<file path="config.mk">
export PLATFORM = ihp-sg13g2
export DESIGN_NAME = fuzz_stim_sequencer
export DESIGN_NICKNAME = d
export VERILOG_FILES = /design/src/rtl/fuzz_seq_pkg.sv /design/src/rtl/sig_misr32.sv /design/src/rtl/fuzz_stim_sequencer.sv
export SDC_FILE = /design/constraint.sdc
export NUM_CORES = 2
export LEC_CHECK = 0
export ABC_AREA = 1
export BUFFER_PORTS_ARGS = -buffer_cell sg13g2_buf_2
export CAP_MARGIN = 0
export CORE_UTILIZATION = 30
export DETAILED_ROUTE_END_ITERATION = 7
export SETUP_SLACK_MARGIN = 0.1
export SYNTH_ARGS = -nofsm -noshare
export SYNTH_HDL_FRONTEND = slang
export SYNTH_SLANG_ARGS = --single-unit
</file>
<file path="constraint.sdc">
create_clock -name clk -period 3.7 [get_ports clk]
set_input_delay 0.185 -clock clk [delete_from_list [all_inputs] [get_ports clk]]
set_output_delay 0.185 -clock clk [all_outputs]
set_load 0.03 [all_outputs]
</file>
<file path="src/rtl/fuzz_seq_pkg.sv">
// Shared types, constants and helpers for the fuzz stimulus sequencer.
// Holds the run-state encoding, the LCG defaults and the MISR feedback taps.
package fuzz_seq_pkg;

    typedef enum logic [2:0] {
        IDLE,
        RESET,
        FILL,
        COMMIT,
        DRAIN,
        DONE
    } state_t;

    localparam logic [31:0] LCG_A_DEF = 32'h41C64E6D;
    localparam logic [31:0] LCG_C_DEF = 32'h00003039;

    // Feedback taps at bits 31, 21, 1 and 0.
    localparam logic [31:0] MISR_TAPS = 32'h8020_0003;

    function automatic logic [31:0] lcg_next(input logic [31:0] s,
                                             input logic [31:0] a,
                                             input logic [31:0] c);
        return s * a + c;
    endfunction

    function automatic int nwords(input int w);
        return (w + 31) / 32;
    endfunction

endpackage

</file>
<file path="src/rtl/sig_misr32.sv">
// 32-bit MISR that XOR-folds a wide response into one word per absorb.
// clear reloads all-ones; en absorbs the current data word.
module sig_misr32
    import fuzz_seq_pkg::*;
#(
    parameter int OUT_W = 330
) (
    input  logic             clk,
    input  logic             rst_n,
    input  logic             clear,
    input  logic             en,
    input  logic [OUT_W-1:0] data,
    output logic [31:0]      sig
);
    localparam int NCH = nwords(OUT_W);

    logic [NCH*32-1:0] padded;
    logic [31:0]       fold;
    logic              fb;

    always_comb begin
        padded            = '0;
        padded[OUT_W-1:0] = data;
        fold              = '0;
        for (int i = 0; i < NCH; i++) begin
            fold = fold ^ padded[32*i +: 32];
        end
    end

    assign fb = ^(sig & MISR_TAPS);

    always_ff @(posedge clk or negedge rst_n) begin
        if (!rst_n) begin
            sig <= 32'hFFFF_FFFF;
        end else if (clear) begin
            sig <= 32'hFFFF_FFFF;
        end else if (en) begin
            sig <= {sig[30:0], fb} ^ fold;
        end
    end

endmodule

</file>
<file path="src/rtl/fuzz_stim_sequencer.sv">
// Run controller for a fuzzed DUT: sequences its reset, streams LCG vectors
// word by word into a shadow register and compresses responses into a MISR.
module fuzz_stim_sequencer
    import fuzz_seq_pkg::*;
#(
    parameter int          IN_W       = 265,
    parameter int          OUT_W      = 330,
    parameter int          RST_CYCLES = 2,
    parameter logic [31:0] LCG_A      = LCG_A_DEF,
    parameter logic [31:0] LCG_C      = LCG_C_DEF
) (
    input  logic             clk,
    input  logic             rst_n,
    input  logic             start,
    input  logic             abort,
    input  logic [31:0]      seed,
    input  logic [31:0]      cycles,
    output logic             dut_rst_n,
    output logic [IN_W-1:0]  in_flat,
    input  logic [OUT_W-1:0] out_flat,
    output logic             busy,
    output logic             done,
    output logic [31:0]      vec_count,
    output logic [31:0]      signature,
    output state_t           dbg_state
);
    localparam int            NWORDS = nwords(IN_W);
    localparam int            KW     = $clog2(NWORDS + 1);
    localparam int            RW     = $clog2(RST_CYCLES + 1);
    localparam logic [KW-1:0] K_LAST = KW'(NWORDS - 1);
    localparam logic [RW-1:0] R_LAST = RW'(RST_CYCLES - 1);

    state_t          state, state_nxt;
    logic [KW-1:0]   k;
    logic [RW-1:0]   rst_cnt;
    logic [31:0]     lcg_s, lcg_nxt, cycles_q;
    logic [IN_W-1:0] shadow;
    logic            start_ok, abort_ok, last_vec, misr_en;

    // start and abort are single-cycle pulses with no ready: start is taken
    // only in IDLE/DONE, abort only while busy, and abort wins when both fire.
    assign start_ok  = start && !abort && (state == IDLE || state == DONE);
    assign abort_ok  = abort && busy;
    assign busy      = state inside {RESET, FILL, COMMIT, DRAIN};
    assign done      = (state == DONE);
    assign dut_rst_n = state inside {FILL, COMMIT, DRAIN, DONE};
    assign dbg_state = state;
    assign lcg_nxt   = lcg_next(lcg_s, LCG_A, LCG_C);
    // 33-bit compare so cycles = FFFFFFFF cannot wrap to an early finish.
    assign last_vec  = ({1'b0, vec_count} + 33'd1) == ({1'b0, cycles_q} + 33'd1);
    assign misr_en   = !abort_ok && (((state == COMMIT) && (vec_count != 32'd0)) ||
                                     ((state == DRAIN) && (k == K_LAST)));

    always_ff @(posedge clk or negedge rst_n) begin
        if (!rst_n) state <= IDLE;
        else        state <= state_nxt;
    end

    always_comb begin
        state_nxt = state;
        case (state)
            IDLE, DONE: if (start_ok) state_nxt = RESET;
            RESET:      if (rst_cnt == R_LAST) state_nxt = FILL;
            FILL:       if (k == K_LAST) state_nxt = COMMIT;
            COMMIT:     state_nxt = last_vec ? DRAIN : FILL;
            DRAIN:      if (k == K_LAST) state_nxt = DONE;
            default:    state_nxt = IDLE;
        endcase
        if (abort_ok) state_nxt = IDLE;
    end

    always_ff @(posedge clk or negedge rst_n) begin
        if (!rst_n) begin
            k         <= '0;
            rst_cnt   <= '0;
            lcg_s     <= '0;
            cycles_q  <= '0;
            vec_count <= '0;
            in_flat   <= '0;
        end else if (start_ok) begin
            lcg_s     <= seed;
            cycles_q  <= cycles;
            vec_count <= '0;
            in_flat   <= '0;
            rst_cnt   <= '0;
            k         <= '0;
        end else if (abort_ok) begin
            in_flat <= '0;
        end else begin
            case (state)
                RESET: begin
                    rst_cnt <= rst_cnt + 1'b1;
                    k       <= '0;
                end
                FILL: begin
                    lcg_s <= lcg_nxt;
                    k     <= (k == K_LAST) ? '0 : k + 1'b1;
                end
                COMMIT: begin
                    in_flat   <= shadow;
                    vec_count <= vec_count + 32'd1;
                    k         <= '0;
                end
                DRAIN:   k <= k + 1'b1;
                default: ;
            endcase
        end
    end

    // The top word is narrower, so it keeps only the low bits of its LCG step.
    for (genvar w = 0; w < NWORDS; w++) begin : g_word
        localparam int LO = 32 * w;
        localparam int WW = (IN_W - LO < 32) ? (IN_W - LO) : 32;
        logic [WW-1:0] word_q;

        always_ff @(posedge clk or negedge rst_n) begin
            if (!rst_n) begin
                word_q <= '0;
            end else if (state == FILL && k == KW'(w) && !abort_ok) begin
                word_q <= lcg_nxt[WW-1:0];
            end
        end

        assign shadow[LO +: WW] = word_q;
    end

    sig_misr32 #(.OUT_W(OUT_W)) u_misr (
        .clk   (clk),
        .rst_n (rst_n),
        .clear (start_ok),
        .en    (misr_en),
        .data  (out_flat),
        .sig   (signature)
    );

endmodule

</file>
==> Word-level counts from Yosys, hierarchy flattened <==
Index checks and enable logic that the tools add are counted.
Widths: inputs -> output; s select.
{ "op_classes": {"eq_ne": 20, "bitwise_logic": 11, "mul": 1, "reduce_logical": 47, "n_mux": 25, "n_addsub": 6} }
{ "ops": {"columns": ["op", "n"], "rows": [
  ["$mux 265", 3],
  ["$xor 32x32->32", 10],
  ["$mux 32", 8],
  ["$add 32x1->33 const B", 2],
  ["$eq 33x33->1", 1],
  ["$add 32x1->32 const B", 1],
  ["$add 32x14->32 const B", 1],
  ["$mul 32x31->32 const B", 1],
  ["$reduce_bool 32->1", 1],
  ["$reduce_xor 32->1", 1],
  ["$xor 32x10->32", 1],
  ["$logic_and 1x1->1", 24],
  ["$mux 3", 6],
  ["$eq 4x3->1 const B", 4],
  ["$pmux 3 s5", 1],
  ["$mux 4", 3],
  ["$pmux 4 s3", 1],
  ["$reduce_bool 4->1", 3],
  ["$ne 3x2->1 const B", 3],
  ["$eq 4x2->1 const B", 2],
  ["$reduce_and 2->1", 4],
  ["$reduce_bool 2->1", 4],
  ["$eq 3x2->1 const B", 2],
  ["$eq 3x3->1 const B", 2],
  ["other kinds (16)", 21]
]} }
{ "word_totals": {"word_cells": 127, "ff_bits": 667} }

==> Logic depth before layout (Yosys ltp) <==
{ "logic_depth": {"depth_word": 13, "ltp_mapped": 51} }

==> Hierarchy <==
Synthesis repeated with hierarchy kept, for this count alone.
{ "hier_totals": {"hier_cells": 5042, "area_unflattened_um2": 74189.1} }
{ "modules_own_cells": {"columns": ["mod", "cells_each", "instances", "area_each_um2", "seq_area_each_um2"], "rows": [
  ["fuzz_stim_sequencer", 4510, 1, 66624.8, 31107.9],
  ["sig_misr32", 532, 1, 7564.2, 1567.6]
]} }

==> Worst setup path before layout <==
No wires, ideal clock.
{ "synth_path": {"path_kind": "register -> register", "start": "register lcg_s[7]", "end": "register g_word[3].word_q[28]", "stages_incl_launch_ff": 41, "setup_slack_ns": 0.161, "setup_time_ns": 0.119, "arrival_time_ns": 3.420, "required_time_ns": 3.581, "period_less_slack_ns": 3.539, "path_buffers": 5, "cell_sequence": "dfrbpq_1 > buf_16 > buf_16 > xnor2_1 > a21oi_2 > buf_8 > xnor2_1 > nor2_2 > nor2b_2 > nand3_1 > a21oi_2 > inv_2 > nand3_1 > buf_8 > nand3_1 > o21ai_1 > nand2b_2 > nand2_2 > (+5 left out) > nand2_2 > nand2_2 > nand2_2 > nand3_1 > nand2_2 > nand2_2 > nand2_2 > nand2_2 > nand2_2 > and2_2 > inv_2 > o21ai_1 > nand3_1 > nand2_1 > nand2_2 > buf_8 > nand3_1 > nand2_2"} }
{ "synth_between": {"elab_chain_cells": 2} }
{ "synth_rtl": {"columns": ["item", "line_no", "text"], "rows": [
  ["from (decl)", "fuzz_stim_sequencer.sv:36", "logic [31:0] lcg_s, lcg_nxt, cycles_q;"],
  ["from (signal assigned)", "fuzz_stim_sequencer.sv:96", "lcg_s <= lcg_nxt;"],
  ["$mul 32x31->32", "fuzz_seq_pkg.sv:23", "return s * a + c;"],
  ["$add 32x14->32", "fuzz_seq_pkg.sv:23", null],
  ["to (signal assigned)", "fuzz_stim_sequencer.sv:120", "word_q <= lcg_nxt[WW-1:0];"],
  ["to (decl)", "fuzz_stim_sequencer.sv:114", "logic [WW-1:0] word_q;"]
]} }
Every way passes these cells.
A chain may end at the register's enable or synchronous reset.

==> Worst setup path in the final report <==
{ "layout_path": {"start": "register lcg_s[7]", "end": "register g_word[1].word_q[30]"} }
{ "layout_between": {"elab_chain_cells": 2} }
{ "layout_rtl": {"columns": ["item", "line_no"], "rows": [
  ["$mul 32x31->32", "fuzz_seq_pkg.sv:23"],
  ["$add 32x14->32", "fuzz_seq_pkg.sv:23"],
  ["to (signal assigned)", "fuzz_stim_sequencer.sv:120"],
  ["to (decl)", "fuzz_stim_sequencer.sv:114"]
]} }
Every way passes these cells.

==> results.py <==
metrics = {
    "worst_setup_path": {
        "timing_worst_setup_path_type": "reg -> reg",
        "cp_slowest_cell": "sg13g2_dfrbpq_2",
        "cp_common_cell": "sg13g2_nand2_2",
        "cp_data_required_time_ps": 3940,
        "r2r-start": "lcg_s[7]",
        "reg2reg_path_depth": 45,
        "critical_path.startpoint": "lcg_s[7]",
        "crit_arrival_ps": 4150,
        "timing.critical_path.fanout_max": 7,
        "worst-r2r-setup-slack_ps": -210,
        "worst_setup_path_endpoint": "g_word[1].word_q[30]",
        "reg2reg_capture_point": "g_word[1].word_q[30]",
        "timing.critical_path.to_type": "flop",
        "worst_path_largest_cell_delay_ps": 240,
        "start_kind": "flop",
    },
    "global_routing": {
        "first_global_vias": 38090,
        "globalRouteTotalUtil": 0.09508,
        "grt_first_pass_wirelength_mm": 303.0,
        "antenna_found_initial": 4,
        "grt.overflow.total": 0,
        "grt_max_degree": 17,
    },
    "floorplanning": {
        "chipWidth_um": 532.1,
        "die_area_mm2": 0.2831,
        "initial_core_util": 0.3013,
        "die_y_um": 532.1,
        "ioPinCount": 733,
        "floorplan.rows": 131,
        "floorplan.tapcells": 0,
        "core_area_mm2": 0.2460,
    },
    "routing": {
        "vias_per_cell": 5.723,
        "post_dr_wirelength_cell_um": 33.37,
        "dr_total_vias": 37170,
        "routed_wirelength_mm": 216.7,
        "antenna_violating_nets_post_route": 0,
        "drtPass1Iterations": 4,
        "drcViolationCount": 0,
        "drtIter0Drc": 1873,
    },
    "place": {
        "placement.io_buffers": 732,
        "hpwlAfterDp_mm": 179.6,
        "routability_congestion_estimate": 0.6789,
    },
    "logic_synthesis": {
        "synth_area_leaders": "sg13g2_dfrbpq_1, sg13g2_xnor2_1, sg13g2_o21ai_1, sg13g2_nand3_1, sg13g2_xor2_1",
        "synth.lib_cells_used.distinct": 38,
        "synth.avg_cell_area_um2": 15.20,
        "post-synth-top-count-cell": "sg13g2_dfrbpq_1",
        "netlist_instances": 4877,
        "synth.yosys.warnings": 1,
        "synthesis.nets": 5275,
        "synth.cells.most_frequent": "sg13g2_dfrbpq_1, sg13g2_xnor2_1, sg13g2_inv_1",
        "ys.flop_type": "sg13g2_dfrbpq_1",
        "yosysTopAreaCellShare": 0.4408,
        "synth_largest_area_cell": "sg13g2_dfrbpq_1",
        "ys_seq_elements": 667,
        "synth_sequential_area_ratio": 0.4408,
        "syn-cell-area_mm2": 0.07413,
    },
    "hold_path": {
        "min-delay-path-class": "in -> reg",
    },
    "clock_network": {
        "cts_htree_levels": 4,
        "tritoncts": "done",
        "cts_buffers": 101,
        "clock_path_buffers": 3,
        "cts.sinks": 667,
        "clk_pin_slew_worst_paths_ps": 30,
        "worst_skew_pair.late_latency_ps": 370,
        "cts_root_buf": "sg13g2_buf_16",
    },
    "layout": {
        "final_layout_size_suffix_gt1_frac": 0.2176,
        "flow.area_growth_from_synthesis_pct": 24.29,
        "nets": 6879,
    },
    "run": {
        "max_cap_violations": 0,
    },
    "timing": {
        "drv_fanout": 1,
        "setup_violations": 106,
        "timing.final.crit_share": 1.058,
        "rsz0062_at_grt": "true",
        "clock_period_minus_worst_slack_ps": 3915,
        "finClkSkew_ps": 22.45,
        "drv_slew": 0,
        "worstMarginPinSlew_ps": 1029,
        "post-route-worst-setup-slack_ps": -214.8,
        "final.setup.tns_ps": -11010,
        "timing.max_slew.rel_slack": 0.5898,
        "endpoints_failing_hold": 0,
        "max_frequency_ghz": 0.2554,
    },
    "outcome": {
        "outcome": "complete, but fails checks",
        "violations": "max-fanout violations, negative setup slack",
    },
}
-- registers in the layout, indices dropped and copies added, names as in the netlist --
signal and flops:
k 4, u_misr.sig 32, cycles_q 32, g_word.word_q 265
dbg_state 3, rst_cnt 2, lcg_s 32, in_flat 265
vec_count 32
-- area by class of cell --
type                       count  area [um^2]
multi-input combinational   3321        35230
antenna                        1        5.443
inverter                     584         3293
timing repair buffer        1806        15740
clock inverter                 1        7.258
sequential                   667        32710
clock buffer                 114         5149
fill                       15580       153900
-- cell families (layout without fill, tap and decap cells) --
kind of cell / count (synthesis) / in the layout / share of synthesized area
AO/OA/AOI/OAI: 899 / 899 / 0.1143
XOR/XNOR: 852 / 852 / 0.1668
buffers and inverters: 889 / 2505 / 0.09417
flip-flops: 667 / 667 / 0.4408
multiplexers: 28 / 28 / 0.006927
other: 0 / 1 / 0
AND/OR/NAND/NOR: 1542 / 1542 / 0.1769
-- through the flow --
step / hold slack [ps] / area (um^2) / utilization / cells / setup slack (ps)
finish: 61.90 / 92130 / 0.3745 / 6494 / -214.8
CTS: 0.5970 / 90310 / 0.3671 / 6393 / 6.307
global route: 8.798 / 92130 / 0.3745 / 6494 / -477.1
floorplan: 266.5 / 74130 / - / 4877 / 160.8
global placement: 280.0 / 82930 / 0.3371 / 6076 / -290.9
detailed placement: 282.1 / 82930 / 0.3371 / 6076 / -304.2
-- worst max-delay path: cells and delay by family, from the launching register on --
kind | cells | cell delay (ps)
flops | 1 | 240
compound gates | 2 | 70
xor+xnor | 1 | 100
simple gates | 34 | 2640
buf+inv | 8 | 730
-- what timing repair did --
| item | 4_1_cts | 5_1_grt |
|---|---|---|
| endpoints found under the hold margin | 37 | 9 |
| hold buffers | 37 | 9 |
| gates resized for setup | 98 | 203 |
| setup buffers | 165 | 92 |
| pin swaps | 95 | 102 |
| endpoints found under the setup margin | 84 | 148 |
-- per-layer routing --
layer | global-route usage | routed length [um] | up-vias
Metal4 | 0.001567 | 5296 | 28
Metal1 | - | - | 19270
Metal5 | 0.002889 | 1682 | -
Metal3 | 0.1792 | 111300 | 786
Metal2 | 0.1967 | 98390 | 17080
-- cells in the final DEF (no fill, tap or decap), types with 221 or more instances in the layout --
cell,Yosys,routed
sg13g2_buf_1,217,890
sg13g2_buf_2,16,817
sg13g2_dfrbpq_1,667,649
sg13g2_xnor2_1,631,631
sg13g2_inv_1,552,535
sg13g2_o21ai_1,456,456
sg13g2_nand3_1,416,416
sg13g2_nor2_1,361,351
sg13g2_nand2_1,389,349
sg13g2_a21oi_1,345,256
sg13g2_xor2_1,221,221
-- worst min path at each step --
stage | start | endpoint | slack [ps] | cells after the start
floorplan | g_word[7].word_q[0] | g_word[7].word_q[0] | 270 | 2
global placement | g_word[8].word_q[4] | g_word[8].word_q[4] | 280 | 2
detailed placement | g_word[8].word_q[4] | g_word[8].word_q[4] | 280 | 2
CTS | seed[18] | lcg_s[18] | 0.6 | 3
global route | cycles[0] | cycles_q[0] | 9 | 2
finish | cycles[1] | cycles_q[1] | 60 | 2
Power is left out: the tool's default activity adds up to more than one toggle a clock period on the data nets, which glitch-free logic cannot reach.
